[src/rtl/mema_row_loader.sv]
// Assembles DIM-element A rows from a word stream, writes them into memA, then drives memA's
// shift enable for the skewed-drain window. Optional abort input: define MEMA_LDR_ABORT_EN.
module mema_row_loader #(
   parameter int BITS_AB = 8,
   parameter int DIM     = 8,
   parameter int WORD_W  = 32
) (
   input  logic                             clk,
   input  logic                             rst_n,
   input  logic                             load,
   input  logic                             start,
`ifdef MEMA_LDR_ABORT_EN
   input  logic                             abort,
`endif
   input  logic                             wr_valid,
   output logic                             wr_ready,
   input  logic [WORD_W-1:0]                wr_data,
   output logic                             WrEn,
   output logic [$clog2(DIM)-1:0]           Arow,
   output logic [DIM-1:0][BITS_AB-1:0]      Ain,
   output logic                             en,
   output logic                             loaded,
   output logic                             busy,
   output logic                             done
);

   localparam int WPR   = DIM * BITS_AB / WORD_W;
   localparam int DRAIN = 3 * DIM - 2;
   localparam int ROW_W = DIM * BITS_AB;
   localparam int WCW   = (WPR > 1) ? $clog2(WPR) : 1;
   localparam int RCW   = $clog2(DIM);
   localparam int SCW   = $clog2(DRAIN + 1);

   typedef enum logic [2:0] {IDLE, LOAD, COMMIT, READY, STREAM} state_t;

   state_t             state_q, state_d;
   logic [WCW-1:0]     word_cnt_q, word_cnt_d;
   logic [RCW-1:0]     row_cnt_q, row_cnt_d;
   logic [SCW-1:0]     strm_cnt_q, strm_cnt_d;
   logic [ROW_W-1:0]   row_buf_q, row_buf_d;
   logic [ROW_W-1:0]   ain_q, ain_d;
   logic               wr_en_q, wr_en_d;
   logic               en_q, en_d;
   logic               done_q, done_d;

   always_comb begin
      state_d    = state_q;
      word_cnt_d = word_cnt_q;
      row_cnt_d  = row_cnt_q;
      strm_cnt_d = strm_cnt_q;
      row_buf_d  = row_buf_q;
      ain_d      = ain_q;
      done_d     = 1'b0;
      case (state_q)
         IDLE: begin
            if (load) begin
               state_d    = LOAD;
               word_cnt_d = '0;
               row_cnt_d  = '0;
            end
         end
         LOAD: begin
            if (wr_valid) begin
               row_buf_d[int'(word_cnt_q)*WORD_W +: WORD_W] = wr_data;
               if (word_cnt_q == WCW'(WPR - 1)) begin
                  // Capture the completed row so Ain is stable throughout COMMIT
                  ain_d      = row_buf_d;
                  word_cnt_d = '0;
                  state_d    = COMMIT;
               end else begin
                  word_cnt_d = word_cnt_q + WCW'(1);
               end
            end
         end
         COMMIT: begin
            if (row_cnt_q == RCW'(DIM - 1)) begin
               state_d = READY;
            end else begin
               row_cnt_d = row_cnt_q + RCW'(1);
               state_d   = LOAD;
            end
         end
         READY: begin
            if (start) begin
               strm_cnt_d = '0;
               state_d    = STREAM;
            end
         end
         STREAM: begin
            if (strm_cnt_q == SCW'(DRAIN - 1)) begin
               state_d = IDLE;
               done_d  = 1'b1;
            end else begin
               strm_cnt_d = strm_cnt_q + SCW'(1);
            end
         end
         default: state_d = IDLE;
      endcase
`ifdef MEMA_LDR_ABORT_EN
      if (abort) begin
         state_d = IDLE;
         done_d  = 1'b0;
      end
`endif
      // Strobes are registered off the next state so they align with the state they belong to
      wr_en_d = (state_d == COMMIT);
      en_d    = (state_d == STREAM);
   end

   always_ff @(posedge clk) begin
      if (!rst_n) begin
         state_q    <= IDLE;
         word_cnt_q <= '0;
         row_cnt_q  <= '0;
         strm_cnt_q <= '0;
         row_buf_q  <= '0;
         ain_q      <= '0;
         wr_en_q    <= 1'b0;
         en_q       <= 1'b0;
         done_q     <= 1'b0;
      end else begin
         state_q    <= state_d;
         word_cnt_q <= word_cnt_d;
         row_cnt_q  <= row_cnt_d;
         strm_cnt_q <= strm_cnt_d;
         row_buf_q  <= row_buf_d;
         ain_q      <= ain_d;
         wr_en_q    <= wr_en_d;
         en_q       <= en_d;
         done_q     <= done_d;
      end
   end

   assign wr_ready = (state_q == LOAD);
   assign loaded   = (state_q == READY);
   assign busy     = (state_q != IDLE);
   assign WrEn     = wr_en_q;
   assign en       = en_q;
   assign done     = done_q;
   assign Arow     = row_cnt_q;
   assign Ain      = ain_q;

endmodule

[config.mk]
export PLATFORM = asap7
export DESIGN_NAME = mema_row_loader
export DESIGN_NICKNAME = d
export VERILOG_FILES = /design/src/rtl/mema_row_loader.sv
export SDC_FILE = /design/constraint.sdc
export NUM_CORES = 1
export LEC_CHECK = 0
export BUFFER_PORTS_ARGS = -buffer_cell BUFx4_ASAP7_75t_R
export CORE_ASPECT_RATIO = 1.75
export CORE_UTILIZATION = 51
export CORNER = BC
export CTS_BUF_LIST = BUFx2_ASAP7_75t_R BUFx4_ASAP7_75t_R BUFx8_ASAP7_75t_R
export DETAILED_ROUTE_END_ITERATION = 10
export PLACE_DENSITY = 0.78
export SYNTH_ARGS = -nofsm -noshare
export SYNTH_HDL_FRONTEND = slang
export SYNTH_SLANG_ARGS = --single-unit
[constraint.sdc]
# times in ps, capacitances in fF
create_clock -name clk -period 180 [get_ports clk]
set_input_delay 27 -clock clk [delete_from_list [all_inputs] [get_ports clk]]
set_output_delay 27 -clock clk [all_outputs]
set_load 10 [all_outputs]
==> results.yml, run 1 <==
run_status:
  status: "finished with violations"
  violations: "negative setup slack"
synthesis:
  synth.distinct_cells: 31
  ys_ff_latch: 110
  synthCells: 448
  avgSynthCellArea_um2: 0.144
  yosys_warnings: 1
  syn_nets: 485
  synth-seq-area-share_pct: 49.7
  syn_area_um2: 64.6
min_path:
  min_to: "done"
  min_path_type: "input port to flip-flop"
  min_from: "rst_n"
  hold_depth: 2
worst_setup_path:
  critPathMaxFanout: 8
  timing.rr.start: "state_q[2]"
  cpLargestDelayFamily: "simple AND/OR/NAND/NOR gates"
  critPathSlowestCell: "DFFHQNx2"
  crit_type: "flip-flop to flip-flop"
  required_ps: 220
  cp-start-kind: "flip-flop"
  worstPathArrival_ps: 227
  critPathBufInv: 4
  worstRegToRegCells: 8
  end_kind: "flip-flop"
  cp_common_cell: "INVx8"
  ff2ff_setup_slack_ps: -7
  slowest_delay_ps: 48
  r2r_end: "Ain[41]"
  path_cells: "BUFx6f > INVx8 > OR5x1 > OR2x6 > INVx8 > BUFx12f > NAND2x2 > OAI21x1"
global_routing:
  grt_pass1_vias: 4478
  grt_max_degree: 34
  gr-total-overflow: 0
  track_usage_pct: 8.91
  grt_pass1_wl_um: 2040
layout:
  final.fill_count: 615
  seq_area_um2: 32.1
  multiInputGateArea_um2: 25.9
  synthToLayoutAreaGrowth_pct: 31.8
  n_antenna_cell: 0
  design_area_um2: 85.1
  drive_gt1_share_pct: 45.9
  nets: 643
clock_tree:
  numCtsBuffers: 9
  root_buffer: "BUFx4"
  clkLatencyLatePin_ps: 50
  clkSlewWorstSetupHoldPaths_ps: 23
  cts-htree-levels: 3
  clock_path_buffers: 2
  cts_sinks: 110
  cts_tree: "built"
route:
  drt_first_pass_iters: 6
  wl_per_cell_um: 1.77
  num_vias: 4371
  wirelength_um: 1270
  via_per_inst: 6.09
  drc: 0
  final_antenna_net_count: 0
  dr.first_iter.drc_count: 98
floorplan:
  rows: 54
  ioPinCount: 110
  core_um2: 124
  die_width_um: 10.5
  initial_core_util_pct: 52.3
  dieArea_um2: 177
  dieHeight_um: 16.9
timing:
  finalCritPeriodShare_pct: 104
  finalMaxSlewViolations: 0
  rsz0062_at_grt: "yes"
  finalSetupViolations: 56
  slew_headroom_pct: 84.7
  period_needed_ps: 187
  fmaxAchievable_mhz: 5360
  setup_slack_ps: -6.68
  worst_pin_slew_ps: 49.0
  fin_skew_ps: 4.04
  hold_viol_final: 0
placement:
  placed_cell_area_um2: 78.7
  place_ws_ps: -6.88
  detailed_place_hpwl_um: 943
  io_buffer_count: 109
  place_congestion: 0.538
power_and_ir_drop:
  ir_drop_mv: 5.46
  p_per_area_nw_per_um2: 19100
  leakage_nw: 58.0
  p_total_mw: 1.62
run:
  drv_cap: 0
[area by class of cell]
cell class	count	share of cell area [%]
Inverter	85	4.66
Multi-Input combinational cell	221	30.4
Clock buffer	9	1.08
Clock inverter	6	0.548
Tap cell	108	3.70
Sequential cell	110	37.7
Timing Repair Buffer	179	21.9
[flip-flops by register name (all words and copies together), names as in the netlist]
name	count
strm_cnt_q	5
row_buf_q	32
done	1
Arow	3
state_q	3
WrEn	1
Ain	64
word_cnt_q	1
[logic make-up (layout without fill, tap and decap cells)]
family	count (synthesis)	in the layout	share of synthesized area [%]
compound gates	118	118	22.5
buf+inv	117	279	10.8
flops	110	110	49.7
simple gates	103	103	17.0
[cells in the final DEF (no fill, tap or decap), drive strengths merged, types with 6 or more instances in the layout]
master  instances
NAND2          70
OA21            6
BUF           188
AO21            6
DFFHQN        110
OAI22          31
INV            91
OA211          38
OAI21          32
NOR2            6
AND3            8
[stage by stage]
stage / util [%] / std cells / TNS [ps] / hold slack, ps
after floorplan: - / 448 / -777 / 26.5
after global placement: 63.7 / 659 / -76.0 / 34.7
after detailed placement: 63.7 / 659 / -156 / 34.9
after CTS: 67.6 / 709 / -36.2 / 1.35
after global routing: 68.8 / 718 / -559 / 0.686
final: 68.8 / 718 / -151 / 3.09
[how the worst max path moves through the flow]
stage | endpoint | slack (ps) | startpoint | cells after the start
final | Ain[41] | -7 | state_q[2] | 8
after floorplan | Ain[34] | -16 | state_q[2] | 9
after global placement | Ain[32] | -5 | state_q[2] | 7
after detailed placement | Ain[32] | -7 | state_q[2] | 7
after CTS | busy | -14 | state_q[2] | 4
after global routing | busy | -14 | state_q[1] | 4
[synth_stat cells]
master    instances  area share, %
OAI22x1          31            7.0
NOR3x1            1           0.25
AOI21x1           1           0.18
OA21x2            6           0.95
AO22x1            1           0.20
DFFHQNx1        110             50
NAND2x1          41            5.6
BUFx3             8            1.1
OA211x2          38            6.9
BUFx4f            2           0.36
AOI211x1          2           0.54
BUFx12f           3            1.2
INVx1            82            5.6
AND2x2            3           0.41
OR2x2             1           0.14
OR4x1             2           0.32
INVx5             1           0.16
AO32x1            1           0.18
AND4x1            4           0.63
NAND2x2          29            6.5
NOR2x1            6           0.81
BUFx2            18            2.0
AO21x1            6           0.81
OR3x1             4           0.54
OAI21x1          32            5.8
AND3x1            8            1.1
BUFx6f            1           0.23
OR5x1             3           0.54
INVx3             1           0.11
INVx2             1          0.090
AND5x1            1           0.18
[power by group]
| part | switching, mW | internal, mW | leakage, nW | total [mW] |
|---|---|---|---|---|
| Clock | 0.307 | 0.139 | 1.01 | 0.445 |
| Combinational | 0.105 | 0.103 | 38.9 | 0.208 |
| Sequential | 0.0209 | 0.950 | 18.1 | 0.971 |
[routing by layer]
layer  track usage (%)  vias to the layer above  wire length (µm)
M5                3.63                        0                64
M2                16.8                     2320               421
M1                   -                     1774                 -
M4                2.60                       71                87
M7                   0                        -                 0
M6                   0                        0                 0
M3                20.0                      206               695
[timing repair]
| item | CTS | global route |
|---|---|---|
| endpoints found under the hold margin | 32 | 0 |
| setup endpoints to repair | 63 | 40 |
| gates cloned | 0 | 2 |
| hold buffers | 32 | 0 |
| resized for setup | 20 | 16 |
| pin swaps | 2 | 22 |
| setup buffers | 3 | 7 |
(Power assumes the default switching activity.)
==> run 2, diff against run 1 <==
Settings changed: CAP_MARGIN set to 10, REMOVE_ABC_BUFFERS set to 1.
==> results.yml, run 2 (same netlist as run 1, synthesis figures left out) <==
layout:
  final_util_pct: 69.0
  multiInputGateArea_um2: 25.8
  n_antenna_cell: 0
  layout.cells.most_common: "BUFx4"
  largest_register_ff_count: 64
  drive_gt1_share_pct: 45.8
  seq_area_um2: 32.1
  most-common-layout-cells: "115 x BUFx4, 110 x DFFHQNx1, 81 x INVx1, 40 x NAND2x1, 38 x OA211x2"
  design_area_um2: 85.3
  synthToLayoutAreaGrowth_pct: 32.0
  nets: 645
  final.fill_count: 608
timing:
  hold_slack_ps: 3.80
  finalSetupViolations: 54
  hold_viol_final: 0
  fmaxAchievable_mhz: 5330
  setup_slack_ps: -7.74
  finalMaxSlewViolations: 0
  slew_headroom_pct: 83.7
  worst_pin_slew_ps: 52.1
  finalCritPeriodShare_pct: 104
  rsz0062_at_grt: "yes"
  fin_skew_ps: 3.53
  period_needed_ps: 188
global_routing:
  grt_max_degree: 31
  gr-total-overflow: 0
  grt_pass1_vias: 4463
  grt_pass1_wl_um: 2050
  track_usage_pct: 8.94
worst_setup_path:
  endpoint: "Ain[0]"
  end_kind: "flip-flop"
  critPathBufInv: 4
  cpLargestDelayFamily: "buffers and inverters"
  ff2ff_setup_slack_ps: -8
  crit_type: "flip-flop to flip-flop"
  cp-startpoint: "state_q[1]"
  cp_common_cell: "BUFx3"
  worstPathArrival_ps: 236
  required_ps: 228
  critPathMaxFanout: 26
  timing.rr.start: "state_q[1]"
  path_cells: "BUFx3 > INVx3 > OR5x1 > BUFx3 > NAND2x2 > BUFx24 > OAI22x1"
  cp-start-kind: "flip-flop"
  cp_num_cells: 7
  worstRegToRegCells: 7
  critPathSlowestCell: "DFFHQNx1"
  slowest_delay_ps: 42
  r2r_end: "Ain[0]"
clock_tree:
  clock_path_buffers: 2
  clkLatencyLatePin_ps: 50
  clkSlewWorstSetupHoldPaths_ps: 23
  numCtsBuffers: 9
  cts_sinks: 110
  root_buffer: "BUFx4"
  cts_tree: "built"
  cts-htree-levels: 3
route:
  drc: 0
  num_vias: 4436
  dr.first_iter.drc_count: 71
  wirelength_um: 1290
  wl_per_cell_um: 1.79
  via_per_inst: 6.15
  final_antenna_net_count: 0
  drt_first_pass_iters: 4
floorplan:
  die_width_um: 10.5
  rows: 54
  initial_core_util_pct: 52.3
  dieHeight_um: 16.9
  dieArea_um2: 177
  ioPinCount: 110
  core_um2: 124
placement:
  io_buffer_count: 109
  detailed_place_hpwl_um: 931
  placed_cell_area_um2: 78.8
  place_ws_ps: 4.52
  place_congestion: 0.556
power_and_ir_drop:
  leakage_nw: 57.9
  p_total_mw: 1.68
  ir_drop_mv: 5.73
  p_per_area_nw_per_um2: 19700
run_status:
  status: "finished with violations"
  violations: "negative setup slack"
run:
  drv_cap: 0
min_path:
  min_path_type: "input port to flip-flop"
==> run 2: cell count changes in the layout (fill, tap and decap cells not counted), moves of 3 or more <==
cell,before,now
INVx2,4,1
BUFx4f,0,4
BUFx3,20,24
BUFx6f,15,8
INVx3,1,4
==> run 2: how the worst min path moves through the flow <==
stage                start  depth (start not counted)  endpoint
2_1_floorplan        rst_n                          1      done
3_3_place_gp       Ain[52]                          1   Ain[52]
5_1_grt         wr_data[9]                          4   Ain[41]
6_report       wr_data[15]                          4   Ain[47]
4_1_cts         wr_data[8]                          4   Ain[40]
3_5_place_dp       Ain[42]                          1   Ain[42]
==> run 2: tightest hold or removal path: cells and delay by family <==
family	cells	cell delay, ps
buffers and inverters	2	28
AOI/OAI and AO/OA	1	5
and+or+nand+nor	1	6
==> run 2: through the flow <==
step | cells | setup TNS (ps)
5_1_grt | 721 | -589
3_5_place_dp | 658 | 0
4_1_cts | 715 | -65.2
6_report | 721 | -120
3_3_place_gp | 658 | 0
2_1_floorplan | 416 | -14501
==> run 2: metal layers <==
layer  wire length (µm)  share of wire [%]  GRT usage (%)  vias up
M7                    0                  0              0        -
M6                    0                  0              0        0
M2                  430                 33           16.6     2346
M4                   83                6.4           2.46       81
M5                   68                5.3           3.70        0
M3                  707                 55           20.4      230
M1                    -                  -              -     1779
==> run 2: final cells by class <==
cell class	instances	share of cell area, %
Inverter	85	4.58
Sequential cell	110	37.6
Clock inverter	6	0.650
Timing Repair Buffer	181	21.9
Tap cell	108	3.69
Clock buffer	10	1.28
Multi-Input combinational cell	221	30.2
==> run 2: what timing repair did <==
item / 4_1_cts / 5_1_grt
hold endpoints to repair: 33 / 0
hold buffers: 33 / 0
pin swaps: 4 / 11
setup endpoints to repair: 3 / 85
gates cloned: 0 / 1
gates resized for setup: 11 / 16
setup buffers: 8 / 5
==> run 2: power by group <==
part | internal (mW) | leakage [nW] | total (mW) | switching, mW
Combinational | 0.109 | 38.5 | 0.214 | 0.105
Clock | 0.170 | 1.26 | 0.495 | 0.326
Sequential | 0.951 | 18.1 | 0.972 | 0.0210
==> run 3, diff against run 2 <==
Clock period 180 ps to 160 ps, I/O delays scaled along.
==> results.yml, run 3 (same netlist as run 1, synthesis figures left out) <==
run_status:
  status: "finished with violations"
  violations: "negative setup slack"
floorplan:
  initial_core_util_pct: 52.3
  ioPinCount: 110
  dieArea_um2: 177
  core_um2: 124
  dieHeight_um: 16.9
  die_width_um: 10.5
  rows: 54
placement:
  io_buffer_count: 109
  place_congestion: 0.531
  detailed_place_hpwl_um: 940
  place_ws_ps: -15.4
  placed_cell_area_um2: 78.9
route:
  drt_first_pass_iters: 4
  drc: 0
  wl_per_cell_um: 1.92
  via_per_inst: 6.19
  num_vias: 4764
  dr.first_iter.drc_count: 89
  final_antenna_net_count: 0
  wirelength_um: 1480
timing:
  finalMaxSlewViolations: 0
  finalCritPeriodShare_pct: 117
  fmaxAchievable_mhz: 5350
  period_needed_ps: 187
  fin_skew_ps: 3.84
  rsz0062_at_grt: "yes"
  setup_slack_ps: -27.0
  slew_headroom_pct: 81.3
  hold_viol_final: 0
  finalSetupViolations: 104
  worst_pin_slew_ps: 59.9
layout:
  synthToLayoutAreaGrowth_pct: 44.8
  nets: 694
  n_antenna_cell: 0
  drive_gt1_share_pct: 53.5
  largest_register_ff_count: 64
  design_area_um2: 93.5
  final_util_pct: 75.6
  layout.cells.most_common: "BUFx4"
  most-common-layout-cells: "112 x BUFx4, 110 x DFFHQNx1, 81 x INVx1, 54 x NAND2x2, 51 x BUFx2"
  final.fill_count: 531
global_routing:
  grt_max_degree: 30
  track_usage_pct: 9.74
  grt_pass1_wl_um: 2210
  gr-total-overflow: 0
  grt_pass1_vias: 4642
power_and_ir_drop:
  p_sw_mw: 0.521
  leakage_nw: 69.3
  p_int_mw: 1.43
  ir_drop_mv: 7.20
  p_per_area_nw_per_um2: 20900
  swShare_pct: 26.7
  pwr-share-seq_pct: 56.2
  clock_power_share_pct: 28.2
  comb_power_share_pct: 15.6
worst_setup_path:
  required_ps: 201
  ff2ff_setup_slack_ps: -27
  timing.rr.start: "state_q[1]"
  cp-start-kind: "flip-flop"
  critPathMaxFanout: 6
  end_kind: "flip-flop"
  r2r_end: "row_buf_q[9]"
  crit_type: "flip-flop to flip-flop"
  worstRegToRegCells: 7
  worstPathArrival_ps: 228
clock_tree:
  cts_sinks: 110
  clkSlewWorstSetupHoldPaths_ps: 23
  cts-htree-levels: 3
  root_buffer: "BUFx4"
  numCtsBuffers: 9
  clkLatencyLatePin_ps: 50
  clock_path_buffers: 2
  cts_tree: "built"
min_path:
  min_path_type: "input port to flip-flop"
  hold_depth: 4
  min_from: "wr_data[23]"
  min_to: "Ain[55]"
run:
  drv_cap: 0
-- run 3: how the worst max path moves through the flow --
stage | from | to | slack, ps | depth (start not counted)
after floorplan | state_q[2] | Ain[0] | -184 | 4
after global placement | state_q[1] | Ain[63] | -15 | 7
after detailed placement | state_q[1] | Ain[63] | -15 | 7
after CTS | state_q[1] | Ain[9] | -22 | 7
after global routing | state_q[1] | row_buf_q[20] | -29 | 7
final | state_q[1] | row_buf_q[9] | -27 | 7
-- run 3: power groups by stage --
| stage | combinational (mW) | sequential (mW) | clock, mW |
|---|---|---|---|
| after detailed placement | 0.204 | 1.14 | 0 |
| final | 0.306 | 1.10 | 0.551 |
| after floorplan | 0.123 | 1.14 | 0 |
| after global placement | 0.203 | 1.14 | 0 |
| after CTS | 0.264 | 1.09 | 0.555 |
| after global routing | 0.315 | 1.10 | 0.583 |
-- run 3: through the flow --
step / cells / TNS [ps] / power [mW] / hold slack, ps
after floorplan: 416 / -16467 / 1.26 / 23.5
after global placement: 661 / -840 / 1.34 / 34.7
after detailed placement: 661 / -865 / 1.34 / 34.9
after CTS: 743 / -1788 / 1.91 / 0.0795
after global routing: 770 / -2551 / 2.00 / 0.294
final: 770 / -2221 / 1.96 / 1.98
-- run 3: metal layers --
layer  routed length [µm]  GRT usage (%)  share of wire, %  vias to the layer above
M7                      0              0                 0                        -
M6                      0              0                 0                        0
M5                     67           3.88               4.5                        0
M4                     99           2.21               6.7                       83
M3                    840           22.3                57                      282
M2                    471           18.5                32                     2522
M1                      -              -                 -                     1877
-- run 3: layout make-up --
class | instances | area [µm²] | area share (%)
clock inverter | 4 | 0.379 | 0.405
multi-input combinational | 221 | 27.2 | 29.1
tap | 108 | 3.15 | 3.37
clock buffer | 12 | 1.24 | 1.33
inverter | 85 | 3.92 | 4.19
timing repair buffer | 230 | 25.5 | 27.3
sequential | 110 | 32.1 | 34.3
-- run 3: timing repair --
action | 4_1_cts | 5_1_grt
resized for setup | 55 | 51
cloned | 7 | 8
hold buffers | 43 | 5
endpoints found under the hold margin | 65 | 5
pin swaps | 29 | 44
endpoints found under the setup margin | 103 | 107
setup buffers | 16 | 14
-- run 3: critical path: stages (launching register included) --
cell and delay [ps]:
DFFHQNx1 43, BUFx3 16, INVx3 6, OR5x2 45
BUFx6f 20, BUFx12f 15, NAND2x1 8, OA211x2 20
